This run uses the IHP SG13G2 PDK with a modified .lib file. The gates' delay, capacitance and power values were changed, so the results differ from those of the original IHP SG13G2. The other PDK files (.lef, .gds, wire RC) are unchanged.

$ cat config.mk
export PLATFORM = ihp-sg13g2
export DESIGN_NAME = fifo_wr_arbiter
export DESIGN_NICKNAME = d
export VERILOG_FILES = /design/src/rtl/fifo_wr_arbiter.sv
export SDC_FILE = /design/constraint.sdc
export NUM_CORES = 1
export LEC_CHECK = 0
export ABC_AREA = 1
export ABC_CLOCK_PERIOD_IN_PS = 4300
export BUFFER_PORTS_ARGS = -buffer_cell sg13g2_buf_2
export CAP_MARGIN = 20
export CORE_MARGIN = 22
export CORE_UTILIZATION = 33
export DETAILED_ROUTE_END_ITERATION = 6
export LIB_FILES = /design/modified/sg13g2_stdcell_typ_1p20V_25C.lib
export PLACE_DENSITY = 0.67
export REMOVE_ABC_BUFFERS = 1
export SYNTH_ARGS = -nofsm -noshare
export SYNTH_HDL_FRONTEND = slang
export SYNTH_SLANG_ARGS = --single-unit
$ cat constraint.sdc
create_clock -name clk -period 4.3 [get_ports clk]
set_input_delay 1.29 -clock clk [delete_from_list [all_inputs] [get_ports clk]]
set_output_delay 1.29 -clock clk [all_outputs]
set_load 0.005 [all_outputs]
$ cat src/rtl/fifo_wr_arbiter.sv
// Packet-atomic round-robin arbiter that shares one FIFO write port among NUM_SRC
// AXI-Stream sources; never writes while the FIFO is full.
module fifo_wr_arbiter #(
    parameter int NUM_SRC = 4,
    parameter int DATA_W  = 32,
    parameter int LEN_W   = 16
) (
    input  logic                       clk,
    input  logic                       rst,
    input  logic [NUM_SRC-1:0]         i_tvalid,
    input  logic [NUM_SRC*DATA_W-1:0]  i_tdata,
    input  logic [NUM_SRC-1:0]         i_tlast,
    output logic [NUM_SRC-1:0]         o_tready,
    output logic                       o_wen,
    output logic [DATA_W-1:0]          o_wdata,
    output logic                       o_wlast,
    input  logic                       i_wfull,
    output logic [NUM_SRC-1:0]         o_grant,
    output logic [$clog2(NUM_SRC)-1:0] o_src_id,
    output logic                       o_pkt_done,
    output logic [LEN_W-1:0]           o_pkt_len,
    output logic                       dbg_state
);

    localparam int SRC_W = $clog2(NUM_SRC);

    // Handshake: a beat moves on a cycle where tvalid[k] and tready[k] are both high;
    // that same cycle o_wen is high and the beat is written into the FIFO.
    typedef enum logic {IDLE = 1'b0, LOCKED = 1'b1} state_t;

    state_t           state, state_nxt;
    logic [SRC_W-1:0] last;
    logic [SRC_W-1:0] winner;
    logic             any_req;
    logic [LEN_W-1:0] cnt;
    logic [LEN_W-1:0] cnt_inc;
    logic             sel_valid;
    logic             beat_done;

    // Iterate the search order backwards so the first requester after 'last' wins.
    always_comb begin
        winner  = '0;
        any_req = 1'b0;
        for (int i = NUM_SRC; i >= 1; i--) begin
            if (i_tvalid[(int'(last) + i) % NUM_SRC]) begin
                winner  = SRC_W'((int'(last) + i) % NUM_SRC);
                any_req = 1'b1;
            end
        end
    end

    assign sel_valid = i_tvalid[o_src_id];
    assign o_wen     = (state == LOCKED) & sel_valid & ~i_wfull;
    assign o_tready  = (state == LOCKED && !i_wfull) ? o_grant : '0;
    assign o_wdata   = i_tdata[int'(o_src_id)*DATA_W +: DATA_W];
    assign o_wlast   = i_tlast[o_src_id];
    assign beat_done = o_wen & o_wlast;
    assign cnt_inc   = (&cnt) ? cnt : cnt + LEN_W'(1);
    assign dbg_state = (state == LOCKED);

    always_comb begin
        state_nxt = state;
        case (state)
            IDLE:    if (any_req)   state_nxt = LOCKED;
            LOCKED:  if (beat_done) state_nxt = IDLE;
            default: state_nxt = IDLE;
        endcase
    end

    always_ff @(posedge clk) begin
        if (rst) begin
            state      <= IDLE;
            o_grant    <= '0;
            o_src_id   <= '0;
            last       <= SRC_W'(NUM_SRC - 1);
            cnt        <= '0;
            o_pkt_done <= 1'b0;
            o_pkt_len  <= '0;
        end else begin
            state      <= state_nxt;
            o_pkt_done <= beat_done;
            if (state == IDLE && any_req) begin
                o_grant  <= {{(NUM_SRC-1){1'b0}}, 1'b1} << winner;
                o_src_id <= winner;
                last     <= winner;
            end
            if (o_wen) begin
                if (o_wlast) begin
                    cnt       <= '0;
                    o_pkt_len <= cnt_inc;
                    o_grant   <= '0;
                    o_src_id  <= '0;
                end else begin
                    cnt <= cnt_inc;
                end
            end
        end
    end

endmodule

$ cat ihp-sg13g2_excerpts/config.mk
# From ihp-sg13g2/config.mk (excerpt)
# The design's config.mk overrides what is set with ?=.
export DONT_USE_CELLS += \
sg13g2_lgcp_1 \
sg13g2_sighold \
sg13g2_slgcp_1 \
sg13g2_dfrbp_2
export CORE_MARGIN ?= 17.5
export PLACE_DENSITY ?= 0.65
export MIN_ROUTING_LAYER    ?= Metal2
export MAX_ROUTING_LAYER    ?= Metal5
$ cat ihp-sg13g2_excerpts/tech.lef
# From ihp-sg13g2/lef/sg13g2_tech.lef (excerpt)
LAYER Metal1
  TYPE ROUTING ;
  DIRECTION HORIZONTAL ;
  PITCH 0.42 ;
  WIDTH 0.16 ;
END Metal1
LAYER Metal2
  TYPE ROUTING ;
  DIRECTION VERTICAL ;
  PITCH 0.48 ;
  WIDTH 0.20 ;
END Metal2
LAYER Metal3
  TYPE ROUTING ;
  DIRECTION HORIZONTAL ;
  PITCH 0.42 ;
  WIDTH 0.20 ;
END Metal3
LAYER Metal4
  TYPE ROUTING ;
  DIRECTION VERTICAL ;
  PITCH 0.48 ;
  WIDTH 0.20 ;
END Metal4
LAYER Metal5
  TYPE ROUTING ;
  DIRECTION HORIZONTAL ;
  PITCH 0.42 ;
  WIDTH 0.20 ;
END Metal5
# From ihp-sg13g2/lef/sg13g2_stdcell.lef (excerpt)
SITE CoreSite
  CLASS CORE ;
  SIZE 0.48 BY 3.78 ;
END CoreSite
$ cat ihp-sg13g2_excerpts/setRC.tcl
# From ihp-sg13g2/setRC.tcl (excerpt)
# kohm/um and pF/um, for estimates until the routed wires are extracted.
set_layer_rc -layer Metal2 -resistance 2.53519E-03 -capacitance 1.69121E-04
set_layer_rc -layer Metal3 -resistance 1.54329E-03 -capacitance 1.82832E-04
set_layer_rc -layer Metal4 -resistance 6.31424E-04 -capacitance 1.66454E-04
set_layer_rc -layer Metal5 -resistance 6.84051E-04 -capacitance 8.57431E-05
set_wire_rc -signal -resistance 2.07259E-03 -capacitance 1.73072E-04
set_wire_rc -clock -resistance 2.48603E-03 -capacitance 1.44812E-04
$ cat ihp-sg13g2_excerpts/modified/cells.lib
/* Modified .lib (not the original IHP SG13G2 values) */
/* Excerpt of the modified library that the flow read. It holds, for a selection of cell families,
   the type with the most instances after synthesis (run 1). It also covers part of the worst setup
   path after layout (run 1). Some of that path's arcs have their delay table, with only the index
   points near the path's slews and loads. Of an arc's conditions, only those that set its delay on
   the path are kept. The other tables are samples, cut to their first index points. Everything else
   is left out. */
/* /design/modified/sg13g2_stdcell_typ_1p20V_25C.lib (modified) */
library (sg13g2_stdcell_typ_1p20V_25C) {
  delay_model : table_lookup;
  capacitive_load_unit (1,pf);
  leakage_power_unit : "1pW";
  time_unit : "1ns";
  voltage_unit : "1V";
  nom_voltage : 1.2;
  power_lut_template (POWER_7x7ds1) {
    variable_1 : input_transition_time;
    variable_2 : total_output_net_capacitance;
  }
  lu_table_template (TIMING_DELAY_7x7ds1) {
    variable_1 : input_net_transition;
    variable_2 : total_output_net_capacitance;
  }
  power_lut_template (passive_POWER_7x1ds1) {
    variable_1 : input_transition_time;
  }
  cell (sg13g2_a21oi_1) {
    area : 9.072;
    cell_leakage_power : 52.6594;
    pin (Y) {
      direction : "output";
      function : "!((A1*A2)+B1)";
      max_capacitance : 0.3;
      timing () {
        related_pin : "A1";
        timing_sense : negative_unate;
        timing_type : combinational;
        cell_rise (TIMING_DELAY_7x7ds1) {
          index_1 ("0.0186, 0.0966, 0.174");
          index_2 ("0.001, 0.0234, 0.039");
          values ( \
            "0.0351826, 0.134027, 0.201552", \
            "0.0544859, 0.158371, 0.226214", \
            "0.0650524, 0.178839, 0.247545" \
          );
        }
      }
      internal_power () {
        related_pin : "B1";
        rise_power (POWER_7x7ds1) {
          index_1 ("0.0186, 0.0966, 0.174");
          index_2 ("0.001, 0.0234, 0.039");
          values ( \
            "0.00277802, 0.0033323, 0.00328117", \
            "0.00270439, 0.00302401, 0.00308351", \
            "0.00289515, 0.00292918, 0.00300289" \
          );
        }
      }
    }
    pin (A1) {
      direction : "input";
      capacitance : 0.0036167;
    }
    pin (A2) {
      direction : "input";
      capacitance : 0.00365939;
    }
    pin (B1) {
      direction : "input";
      capacitance : 0.00345395;
    }
  }
  cell (sg13g2_buf_1) {
    area : 7.2576;
    cell_leakage_power : 63.9839;
    pin (X) {
      direction : "output";
      function : "A";
      max_capacitance : 0.3;
    }
    pin (A) {
      direction : "input";
      capacitance : 0.00224076;
    }
  }
  cell (sg13g2_buf_2) {
    area : 9.072;
    pin (X) {
      direction : "output";
      function : "A";
      max_capacitance : 0.6;
      timing () {
        related_pin : "A";
        timing_sense : positive_unate;
        timing_type : combinational;
        cell_rise (TIMING_DELAY_7x7ds1) {
          index_1 ("0.0186, 0.0966, 0.174");
          index_2 ("0.001, 0.0468");
          values ( \
            "0.0644785, 0.145132", \
            "0.107535, 0.189431", \
            "0.135393, 0.218993" \
          );
        }
      }
    }
    pin (A) {
      direction : "input";
      capacitance : 0.00259307;
    }
  }
  cell (sg13g2_dfrbpq_1) {
    area : 48.9888;
    cell_leakage_power : 382.887;
    pin (Q) {
      direction : "output";
      function : "IQ";
      max_capacitance : 0.3;
      timing () {
        related_pin : "CLK";
        timing_sense : non_unate;
        timing_type : rising_edge;
        cell_rise (TIMING_DELAY_7x7ds1) {
          index_1 ("0.0186, 0.0966, 0.174");
          index_2 ("0.001, 0.0234");
          values ( \
            "0.14537, 0.206047", \
            "0.180311, 0.241523", \
            "0.204183, 0.265283" \
          );
        }
      }
    }
    pin (CLK) {
      direction : "input";
      capacitance : 0.00243732;
      internal_power () {
        rise_power (passive_POWER_7x1ds1) {
          index_1 ("0.0186, 0.0966, 0.174");
          values ( \
            "0.00916884, 0.00884821, 0.00887013" \
          );
        }
      }
    }
    pin (D) {
      direction : "input";
      capacitance : 0.00124927;
    }
    pin (RESET_B) {
      direction : "input";
      capacitance : 0.00447626;
    }
    ff (IQ,IQN) {
      clear : "RESET_B'";
      clocked_on : "CLK";
      next_state : "D";
    }
  }
  cell (sg13g2_inv_1) {
    area : 5.4432;
    cell_leakage_power : 42.8422;
    pin (Y) {
      direction : "output";
      function : "!(A)";
      max_capacitance : 0.3;
      timing () {
        related_pin : "A";
        timing_sense : negative_unate;
        timing_type : combinational;
        cell_rise (TIMING_DELAY_7x7ds1) {
          index_1 ("0.0966, 0.174, 0.3294");
          index_2 ("0.001, 0.0234, 0.039");
          values ( \
            "0.0462067, 0.14776, 0.199917", \
            "0.0573728, 0.186795, 0.245035", \
            "0.071282, 0.247181, 0.32064" \
          );
        }
        cell_fall (TIMING_DELAY_7x7ds1) {
          index_1 ("0.0186, 0.0966, 0.174");
          index_2 ("0.001, 0.0234, 0.039");
          values ( \
            "0.0230652, 0.0836919, 0.123665", \
            "0.0460337, 0.136706, 0.180359", \
            "0.0584719, 0.176198, 0.22756" \
          );
        }
      }
    }
    pin (A) {
      direction : "input";
      capacitance : 0.00260938;
    }
  }
  cell (sg13g2_nand2_1) {
    area : 7.2576;
    cell_leakage_power : 27.6235;
    pin (Y) {
      direction : "output";
      function : "!(A*B)";
      max_capacitance : 0.3;
      timing () {
        related_pin : "A";
        timing_sense : negative_unate;
        timing_type : combinational;
        cell_rise (TIMING_DELAY_7x7ds1) {
          index_1 ("0.0186, 0.0966, 0.174");
          index_2 ("0.001, 0.0234, 0.039");
          values ( \
            "0.0159026, 0.0608022, 0.0910672", \
            "0.0305939, 0.0906591, 0.122004", \
            "0.0379255, 0.114316, 0.149404" \
          );
        }
        cell_fall (TIMING_DELAY_7x7ds1) {
          index_1 ("0.0186, 0.0966, 0.174");
          index_2 ("0.0234, 0.039, 0.0648");
          values ( \
            "0.0868994, 0.131518, 0.205191", \
            "0.115919, 0.161124, 0.234909", \
            "0.140839, 0.189133, 0.264186" \
          );
        }
      }
      internal_power () {
        related_pin : "B";
        rise_power (POWER_7x7ds1) {
          index_1 ("0.0186, 0.0966, 0.174");
          index_2 ("0.001, 0.0234, 0.039");
          values ( \
            "0.00138107, 0.00148553, 0.00146805", \
            "0.00127306, 0.00138915, 0.00139283", \
            "0.00135543, 0.00134549, 0.00137176" \
          );
        }
      }
    }
    pin (A) {
      direction : "input";
      capacitance : 0.00346312;
    }
    pin (B) {
      direction : "input";
      capacitance : 0.00357374;
    }
  }
  cell (sg13g2_nor2_1) {
    area : 7.2576;
    cell_leakage_power : 33.9986;
    pin (Y) {
      direction : "output";
      function : "!(A+B)";
      max_capacitance : 0.3;
      timing () {
        related_pin : "A";
        timing_sense : negative_unate;
        timing_type : combinational;
        cell_rise (TIMING_DELAY_7x7ds1) {
          index_1 ("0.0186, 0.0966, 0.174");
          index_2 ("0.001, 0.0234");
          values ( \
            "0.0352362, 0.14525", \
            "0.0551129, 0.171394", \
            "0.0659131, 0.194205" \
          );
        }
      }
    }
    pin (A) {
      direction : "input";
      capacitance : 0.00310149;
    }
    pin (B) {
      direction : "input";
      capacitance : 0.00297744;
    }
  }
  cell (sg13g2_o21ai_1) {
    area : 9.072;
    cell_leakage_power : 84.8488;
    pin (Y) {
      direction : "output";
      function : "!((A1+A2)*B1)";
      max_capacitance : 0.3;
      timing () {
        related_pin : "B1";
        timing_sense : negative_unate;
        timing_type : combinational;
        when : "(!A1 * A2)";
        cell_fall (TIMING_DELAY_7x7ds1) {
          index_1 ("0.0186, 0.0966");
          index_2 ("0.001, 0.0234");
          values ( \
            "0.0216781, 0.0890489", \
            "0.0364363, 0.117083" \
          );
        }
      }
    }
    pin (A1) {
      direction : "input";
      capacitance : 0.00374242;
    }
    pin (A2) {
      direction : "input";
      capacitance : 0.00370807;
    }
    pin (B1) {
      direction : "input";
      capacitance : 0.00356269;
    }
  }
  cell (sg13g2_tiehi) {
    area : 7.2576;
    cell_leakage_power : 31.9364;
    pin (L_HI) {
      direction : "output";
      function : "1";
    }
  }
  cell (sg13g2_xnor2_1) {
    area : 14.5152;
    cell_leakage_power : 101.279;
    pin (Y) {
      direction : "output";
      function : "!(A^B)";
      max_capacitance : 0.3;
      timing () {
        related_pin : "A";
        timing_sense : non_unate;
        timing_type : combinational;
        cell_rise (TIMING_DELAY_7x7ds1) {
          index_1 ("0.0186, 0.0966, 0.174");
          index_2 ("0.001, 0.0234");
          values ( \
            "0.0674512, 0.231155", \
            "0.101603, 0.271043", \
            "0.122819, 0.305495" \
          );
        }
      }
    }
    pin (A) {
      direction : "input";
      capacitance : 0.00742076;
    }
    pin (B) {
      direction : "input";
      capacitance : 0.00671657;
    }
  }
}
Results with the modified .lib:
Yosys cells after proc, flatten, opt, wreduce, memory -nomap -nowiden
Cells that the tools add are included.
Storage, ports and cells
  flip-flop bits (word level): 42
  input port bits: 139
Cells by class
  add/sub/neg operators: 5
  $lt $le $gt $ge: 5
  shifts and indexed selects: 2
  multiplexer cells: 36
  bitwise gates (word level): 9
  reduce and logical (&&, ||, !) cells: 9
Operator list (count)
  variable part select 128 x 8 -> 32 bit: 1
  two-way mux 16 bit: 2
  adder 16 x 1 -> 16 bit, second input constant: 1
  < comparator 3 x 4 -> 1 bit, second input constant: 4
  two-way mux 1 bit: 16
  two-way mux 4 bit: 4
  AND reduction 16 bit: 1
  two-way mux 2 bit: 7
  binary-select mux 1 bit (select 2 bit): 6
  OR reduction 2 bit: 4
  adder 2 x 1 -> 2 bit, second input constant: 2
  adder 2 bit, second input constant: 2
  AND 1 bit, first input constant: 4
  << shifter 1 x 2 -> 4 bit, first input constant: 1
  AND 1 bit: 3
  < comparator 2 x 3 -> 1 bit, second input constant: 1
  logical AND 1 bit: 2
  NOT 1 bit: 2
  one-hot mux 1 bit (2 select lines): 1
  AND reduction 2 bit: 1
  logical NOT 1 bit: 1

Longest topological paths before layout
Gate-level depths: netlist (run 1).
  word-level depth: 14
  mapped depth: 13
  depth with buffers taken out: 12

Worst setup path before layout (run 1)
OpenSTA, ideal clock, no wires.
  path kind: input-to-output
  from: in i_tvalid[0]
  to: out o_wen
  arrival: 1.682 ns
  slack: 1.328 ns
  stages on the path: 7
  buffers on the path: 1
  cell sequence: inv_1 -> a21oi_1 -> o21ai_1 -> nand2_1 -> nand2_1 -> buf_2 -> inv_1
Between the ends
  word-level cells in the longest chain between the ends: 4
Ends and longest elaborated chain
  start: declaration: RTL line 10  | input logic [NUM_SRC-1:0] i_tvalid,
  binary-select mux 1 bit (select 2 bit): RTL line 52  | assign sel_valid = i_tvalid[o_src_id];
  two-way mux 1 bit (implied by the code): RTL line 52
  AND 1 bit (2 in series): RTL line 53  | assign o_wen = (state == LOCKED) & sel_valid & ~i_wfull;
  end: declaration: RTL line 14  | output logic o_wen,
Every way passes these cells. The select of a mux whose other input is x is not followed.

Final worst setup path (run 1)
  from: in i_tvalid[2]
  to: out o_wen
The elaborated chain is that of the path after synthesis.

Cells and area after synthesis (run 1), for the excerpt's cell types
Instances and area
  nand2_1: count 127, area 921.7 um^2
  a21oi_1: count 83, area 753.0 um^2
  dfrbpq_1: count 42, area 2057.5 um^2
  inv_1: count 37, area 201.4 um^2
  o21ai_1: count 29, area 263.1 um^2
  buf_1: count 21, area 152.4 um^2
  nor2_1: count 14, area 101.6 um^2
  xnor2_1: count 8, area 116.1 um^2
  buf_2: count 6, area 54.4 um^2
  tiehi: count 1, area 7.3 um^2
  other types (18): count 103, area 1201.7 um^2
  all cells: count 471, area 5830.2 um^2

Slew, load and delay along the final worst setup path (run 1)
Extracted parasitics: loads include the wires, and delays are computed at the effective capacitance, not at the whole load.
Launch
  path kind: input-to-output
  arrival at the input port: 1.2900 ns
Arcs
  buf_2: pins A to X, edges rise to rise, wire delay to the input 0.0001 ns, slew at the input 0.0002 ns, output load 0.0035 pF, cell delay 0.0588 ns, output arrival 1.3489 ns
  inv_1: pins A to Y, edges rise to fall, wire delay to the input 0.0000 ns, slew at the input 0.0215 ns, output load 0.0154 pF, cell delay 0.0635 ns, output arrival 1.4124 ns
  a21oi_1: pins A1 to Y, edges fall to rise, wire delay to the input 0.0001 ns, slew at the input 0.0607 ns, output load 0.0044 pF, cell delay 0.0609 ns, output arrival 1.4734 ns
  o21ai_1: pins B1 to Y, edges rise to fall, wire delay to the input 0.0000 ns, slew at the input 0.0540 ns, output load 0.0057 pF, cell delay 0.0437 ns, output arrival 1.5171 ns
  nand2_1: pins A to Y, edges fall to rise, wire delay to the input 0.0001 ns, slew at the input 0.0382 ns, output load 0.0073 pF, cell delay 0.0332 ns, output arrival 1.5504 ns
  nand2_1: pins A to Y, edges rise to fall, wire delay to the input 0.0001 ns, slew at the input 0.0306 ns, output load 0.0271 pF, cell delay 0.1017 ns, output arrival 1.6522 ns
  inv_1: pins A to Y, edges fall to rise, wire delay to the input 0.0003 ns, slew at the input 0.1133 ns, output load 0.0084 pF, cell delay 0.0840 ns, output arrival 1.7366 ns
  buf_2: pins A to X, edges rise to rise, wire delay to the input 0.0001 ns, slew at the input 0.0664 ns, output load 0.0106 pF, cell delay 0.1078 ns, output arrival 1.8445 ns
End of the path
  arrival: 1.8446 ns
  data required time: 3.0100 ns
  slack: 1.1654 ns

Results with the modified .lib:
==> metrics.txt, run 1 <==
status=complete, no violations; via count=3940; die area=31300 um^2; multi-input logic area=3200 um^2; DR vias/cell=around 5.4; nets@finish=870; Starting Density=34.2%; minimum clock period=3.13 ns; type of the worst setup path=input port to primary output; ANT nets after route=0; antenna violations before repair=0; vias in the first global route=3971; Comb power frac=53.2%; clock-pin transition on the worst setup and hold timing paths=approximately 0.050 ns; Hold Crit Start=cnt[3]$_SDFFE_PP0P_; Netlist Area Pre-Place=between 5000 and 6000 um^2; Reg area=2060 um^2; reg-to-reg endpoint=cnt[1]$_SDFFE_PP0P_; power per standard cell area=184 nW/um^2; fin. max-slew vios=0; hold path depth=2; synthesis-to-finish area growth=38.6%; CTS sink cnt=42; Mapped Cells=471; Leakage=329 nW; first-pass GRT wire length=26700 um; worst skew pair latency=0.27 ns; H-tree depth=3; initial DRC count=235; Final Wtd Congestion=0.632; ANT cells=0; setup bufs post-CTS=0; Sw Pwr=0.000582 W; internal power=slightly above 0.0009 W; die span in x=177 um; Die Y-Extent=177 um; Worst VDD drop=4.05 mV; Power, Total=0.00149 W; share of layout cells above drive strength 1=34.4%; Core Footprint=17000 um^2; Achievable Freq=0.319 GHz; CTS Root Cell=buf_4; crit end category=primary output; most common cell after layout, fill and taps aside=buf_2; crit start category=input port; Synth warnings=1; Max transition margin=83.5%; IO Pins=201; DRC Markers=0; row count=34; TritonRoute pass-1 iters=4; Worst Hold End=cnt[3]$_SDFFE_PP0P_; Clock Path Buffers=2; CTS buffer count=9; Final period util=between 70% and 80%; reg2reg start=cnt[0]$_SDFFE_PP0P_; max-fanout violation count=0; Worst Hold Class=flip-flop to flip-flop; register area share after synthesis=between 30% and 40%; Wirelength per Cell=24.9 um; pin count of the biggest net entering global routing=9; Final Hold Fails=0; Total Routed Length=18300 um; dpl cells=720; commonest cells after routing, fill and taps aside=buf_2, nand2_1, a21oi_1; Register-to-Register Path Depth=11; Critical Path RT=3.01 ns; final core utilization=between 40% and 50%; number of port buffers=200; Mean Syn Cell Area=~12 um^2; Sw Ratio=39.1%; hold slack=0.271 ns; max_cap viols=0; CTS tree=done; slew at the pin with the worst max-slew slack=0.413 ns; setup violators final=0; n_taps=0; number of gates resized after CTS=0; Seq pwr share=~34%; GRT Total Usage=7.55%; Critical Path Fanout Max=5; Cell Count, Final, Fillers Out=735; Yosys reg bits=42; Data arrival, critical path=1.84 ns; unrepaired setup endpoints after global routing=false; Hold Buf Count CTS=0; clock skew=0.00487 ns; GRT Residual Overflow=0; worst-case register-to-register setup slack=2.34 ns; Layout fillers=between 1000 and 1500; DP HPWL=15900 um; Fin Setup TNS=0 ns; Unique masters post-synth=28; Clk pwr share=12.9%
==> stage by stage <==
| step | setup WS (ns) | area [um^2] |
|---|---|---|
| after global routing | 1.11 | 8080 |
| final | 1.17 | 8080 |
| after CTS | 1.16 | 8080 |
| after global placement | 1.17 | 7900 |
| after floorplan | 0.810 | 5790 |
| after detailed placement | 1.16 | 7900 |
==> area by class of cell <==
| cell class | count | area share (%) |
|---|---|---|
| multi-input combinational | 355 | 39.6 |
| sequential | 42 | 25.5 |
| timing repair buffer | 241 | 26.1 |
| inverter | 40 | 2.76 |
| clock buffer | 15 | 2.29 |
| tie | 42 | 3.77 |
==> cell usage after synthesis <==
library cell,n,area share [%]
nor2b_2,2,0.44
a22oi_1,33,6.1
nand2_1,127,16
nor2_1,14,1.7
dfrbpq_1,42,35
nor2_2,1,0.19
buf_2,6,0.93
xnor2_1,8,2.0
o21ai_1,29,4.5
nor2b_1,5,0.78
a21oi_2,10,2.5
nand2b_1,7,1.1
inv_1,37,3.5
nand4_1,3,0.56
nor3_1,2,0.31
nand3_1,6,0.93
buf_1,21,2.6
buf_4,2,0.50
nand3b_1,2,0.44
nand2_2,20,3.7
nor3_2,2,0.56
xor2_1,1,0.25
a21oi_1,83,13
tiehi,1,0.12
buf_16,1,0.78
buf_8,2,0.81
dlygate4sd2_1,1,0.25
inv_2,3,0.37
==> cell families after synthesis <==
kind of cell           Yosys count  synth area share (%)
AO/OA/AOI/OAI                  155                  26.1
buffers and inverters           73                  9.71
other                            1                 0.124
flip-flops                      42                  35.3
AND/OR/NAND/NOR                191                  26.6
XOR/XNOR                         9                  2.24
==> sequential cells by signal (all words and copies together) (netlist names) <==
signal      count
cnt            16
o_pkt_len      16
o_grant         4
last            2
o_src_id        2
dbg_state       1
o_pkt_done      1
==> per-layer routing <==
metal   GRT usage (%)  routed length, um
Metal5              0                  0
Metal4         0.0727                478
Metal3           13.7               9860
Metal2           16.7               7950
==> worst max-delay path: stages <==
cell and delay [ns]:
buf_2 0.06, inv_1 0.06, a21oi_1 0.06, o21ai_1 0.04, nand2_1 0.03, nand2_1 0.10
inv_1 0.08, buf_2 0.11
==> power by group through the flow <==
stage	sequential, W	combinational [W]	clock (W)
floorplan	0.000548	0.000373	0
global placement	0.000509	0.000775	0
detailed placement	0.000511	0.000783	0
CTS	0.000504	0.000787	0.000200
global route	0.000507	0.000878	0.000214
finish	0.000504	0.000792	0.000192
==> how the worst max path moves through the flow <==
stage	startpoint	end	slack, ns	cells after the start
after global routing	i_tvalid[0]	o_wen	1.11	8
after detailed placement	i_tvalid[2]	o_wen	1.16	8
after global placement	i_tvalid[0]	o_wen	1.17	8
after floorplan	o_src_id[0]$_SDFF_PP0_	o_wen	0.81	6
after CTS	i_tvalid[2]	o_wen	1.16	8
final	i_tvalid[2]	o_wen	1.17	8
Note: power is estimated with default switching activity, not from simulation.
==> inputs of run 2 (changes only) <==
--- a/config.mk
+++ b/config.mk
@@ -5,15 +5,15 @@
 export SDC_FILE = /design/constraint.sdc
 export NUM_CORES = 1
 export LEC_CHECK = 0
-export ABC_AREA = 1
-export ABC_CLOCK_PERIOD_IN_PS = 4300
+export ABC_AREA = 0
+export ABC_CLOCK_PERIOD_IN_PS = 2600
 export BUFFER_PORTS_ARGS = -buffer_cell sg13g2_buf_2
 export CAP_MARGIN = 20
 export CORE_MARGIN = 22
 export CORE_UTILIZATION = 33
 export DETAILED_ROUTE_END_ITERATION = 6
 export LIB_FILES = /design/modified/sg13g2_stdcell_typ_1p20V_25C.lib
-export PLACE_DENSITY = 0.67
+export PLACE_DENSITY = 0.7
 export REMOVE_ABC_BUFFERS = 1
 export SYNTH_ARGS = -nofsm -noshare
 export SYNTH_HDL_FRONTEND = slang
==> constraint.sdc (replaced) <==
create_clock -name clk -period 2.6 [get_ports clk]
set_input_delay 0.78 -clock clk [delete_from_list [all_inputs] [get_ports clk]]
set_output_delay 0.78 -clock clk [all_outputs]
set_load 0.005 [all_outputs]
Results with the modified .lib:
==> metrics.txt, run 2 <==
status=complete, no violations; simple-gate share of the synthesized area=16.4% (-10 points); Power, Total=0.00162 W (+8.6%); number of gates resized after CTS=0 (unchanged); Reg area=2060 um^2 (unchanged); xor-xnor portion of the synthesized cell area=1.61% (-0.63 points); pin count of the biggest net entering global routing=9 (unchanged); registers with the most flip-flops=cnt (16), o_pkt_len (16), o_grant (4); synthesis-to-finish area growth=41.3%; crit start category=flip-flop; TritonRoute pass-1 iters=5 (+1); largest cells by area after synthesis=dfrbpq_1, mux4_1, a21oi_1; Critical Path RT=1.82 ns (-1.19 ns); Netlist Area Pre-Place=5390 um^2 (-7.5%); power per standard cell area=212 nW/um^2 (+15%); type of the worst setup path=flip-flop to primary output; Wirelength per Cell=31.7 um (+27%); Register-to-Register Path Depth=6 (-5); CTS tree=done; share of layout cells above drive strength 1=40.8% (+6.4 points); die area=29500 um^2 (-5.7%); DP HPWL=15300 um (-4.2%); fin. max-slew vios=0 (unchanged); minimum clock period=2.10 ns; Synth warnings=1 (unchanged); Die Y-Extent=172 um (-2.9%); Total Routed Length=17300 um (-5.4%); worst setup path startpoint=o_src_id[0]$_SDFF_PP0_; row count=33 (-2.9%); vias in the first global route=3091 (-22%); Data arrival, critical path=1.32 ns (-0.52 ns); Core Footprint=15900 um^2 (-6.5%); Clock Path Buffers=2 (unchanged); commonest cells after routing, fill and taps aside=buf_2, dfrbpq_1, tiehi; IO Pins=201 (unchanged); number of port buffers=200 (unchanged); Max transition margin=88.8% (+5.2 points); register area share after synthesis=38.1% (+2.9 points); Starting Density=33.9% (-0.38 points); main combinational cell family by area after synthesis=multiplexers; ANT nets after route=0 (unchanged); Synth Flop Type=dfrbpq_1; setup bufs post-CTS=0 (unchanged); Unique masters post-synth=31 (+11%); cell taking the most area after synthesis=dfrbpq_1; most numerous cell in the Yosys netlist=dfrbpq_1; Yosys top cell area share=38.1% (+2.9 points); slew at the pin with the worst max-slew slack=0.282 ns (-0.131 ns); crit end category=primary output; max_cap viols=0 (unchanged); Final Wtd Congestion=0.641 (+1.4%); worst skew pair latency=0.27 ns (about the same); H-tree depth=3 (unchanged); die span in x=172 um (-2.9%); max-fanout violation count=0 (unchanged); Worst Hold Class=flip-flop to flip-flop; DRC Markers=0 (unchanged); Final Hold Fails=0 (unchanged); Mapped Cells=288 (-39%); post-synthesis mux area share=25.0% (+25 points); Yosys reg bits=42 (unchanged); antenna violations before repair=0 (unchanged); DR vias/cell=5.59 (+4.2%); Leakage=311 nW (-5.7%); hold path depth=2 (unchanged); list of most frequent post-synthesis cells=dfrbpq_1, mux4_1, a21oi_1, o21ai_1, nor2_1; Mean Syn Cell Area=18.7 um^2 (+51%); nets@finish=681 (-22%); initial DRC count=171 (-27%); Critical Path Fanout Max=8 (+3); Worst Hold End=o_pkt_len[7]$_SDFFE_PP0P_; compound-gate portion of the synthesized area=13.0% (-13 points); CTS sink cnt=42 (unchanged); Fin Setup TNS=0 ns (unchanged); CTS Root Cell=buf_4; clock skew=0.00323 ns (-0.00164 ns); reg2reg start=o_src_id[0]$_SDFF_PP0_; GRT Total Usage=7.62% (+0.068 points); worst-case register-to-register setup slack=0.97 ns (-1.37 ns); reg-to-reg endpoint=o_pkt_len[9]$_SDFFE_PP0P_; n_taps=0 (unchanged); unrepaired setup endpoints after global routing=false; first-pass GRT wire length=24100 um (-9.8%); clock-pin transition on the worst setup and hold timing paths=0.05 ns (about the same); Achievable Freq=0.477 GHz; ANT cells=0 (unchanged); Layout fillers=943 (-12%); Hold Buf Count CTS=0 (unchanged); setup violators final=0 (unchanged); most common cell after layout, fill and taps aside=buf_2; Final period util=a little over 80%; GRT Residual Overflow=0 (unchanged); Worst VDD drop=1.80 mV (-56%); multi-input logic area=3020 um^2 (-5.6%); CTS buffer count=9 (unchanged); via count=3051 (-23%); Hold Crit Start=o_pkt_len[7]$_SDFFE_PP0P_
run 2: area by class of cell:
cell class / count / area share [%]
Multi-Input combinational cell: 215 / 39.7
Sequential cell: 42 / 27.0
Tie cell: 42 / 4.00
Clock buffer: 15 / 2.43
Inverter: 8 / 0.643
Timing Repair Buffer: 224 / 26.3
run 2: cells by family (layout without fill, tap and decap cells):
| kind of cell | count (synthesis) | count (layout) |
|---|---|---|
| multiplexers | 37 | 37 |
| buffers and inverters | 30 | 247 |
| flip-flops | 42 | 42 |
| AND/OR/NAND/NOR | 100 | 100 |
| AO/OA/AOI/OAI | 72 | 72 |
| other | 1 | 42 |
| XOR/XNOR | 6 | 6 |
run 2: per-stage QoR:
step                      hold WS, ns  setup WS, ns  utilization (%)  instance area, um^2  std cells
after floorplan                 0.233         0.293                -                 5430        307
after global placement          0.239         0.513             46.7                 7440        531
after detailed placement        0.242         0.490             46.7                 7440        531
after CTS                       0.256         0.474             47.9                 7620        546
after global routing            0.276         0.421             47.9                 7620        546
final                           0.252         0.504             47.9                 7620        546
run 2: worst max-delay path, stage by stage (launching register included):
cell,delay [ns]
dfrbpq_1,0.25
buf_4,0.21
buf_2,0.25
mux4_1,0.23
buf_2,0.10
run 2: routing by layer:
metal | global-route usage, % | routed length, um | share of wire (%) | vias up
Metal1 | - | - | - | 1613
Metal2 | 19.3 | 8680 | 50 | 1371
Metal3 | 12.0 | 8220 | 48 | 67
Metal4 | 0.0631 | 396 | 2.3 | 0
Metal5 | 0 | 0 | 0 | -
run 2: where the power goes:
| group | internal [W] | switching [W] | total (W) |
|---|---|---|---|
| logic | 0.000338 | 0.000200 | 0.000538 |
| clock network | 0.000179 | 0.000137 | 0.000316 |
| registers | 0.000744 | 0.0000184 | 0.000762 |
run 2: how the worst max path moves through the flow:
stage / slack (ns) / end / cells past startpoint
floorplan: 0.29 / o_wen / 3
global placement: 0.51 / o_tready[1] / 4
detailed placement: 0.49 / o_wen / 5
CTS: 0.47 / o_wdata[21] / 4
global route: 0.42 / o_wdata[14] / 4
finish: 0.50 / o_wdata[8] / 4
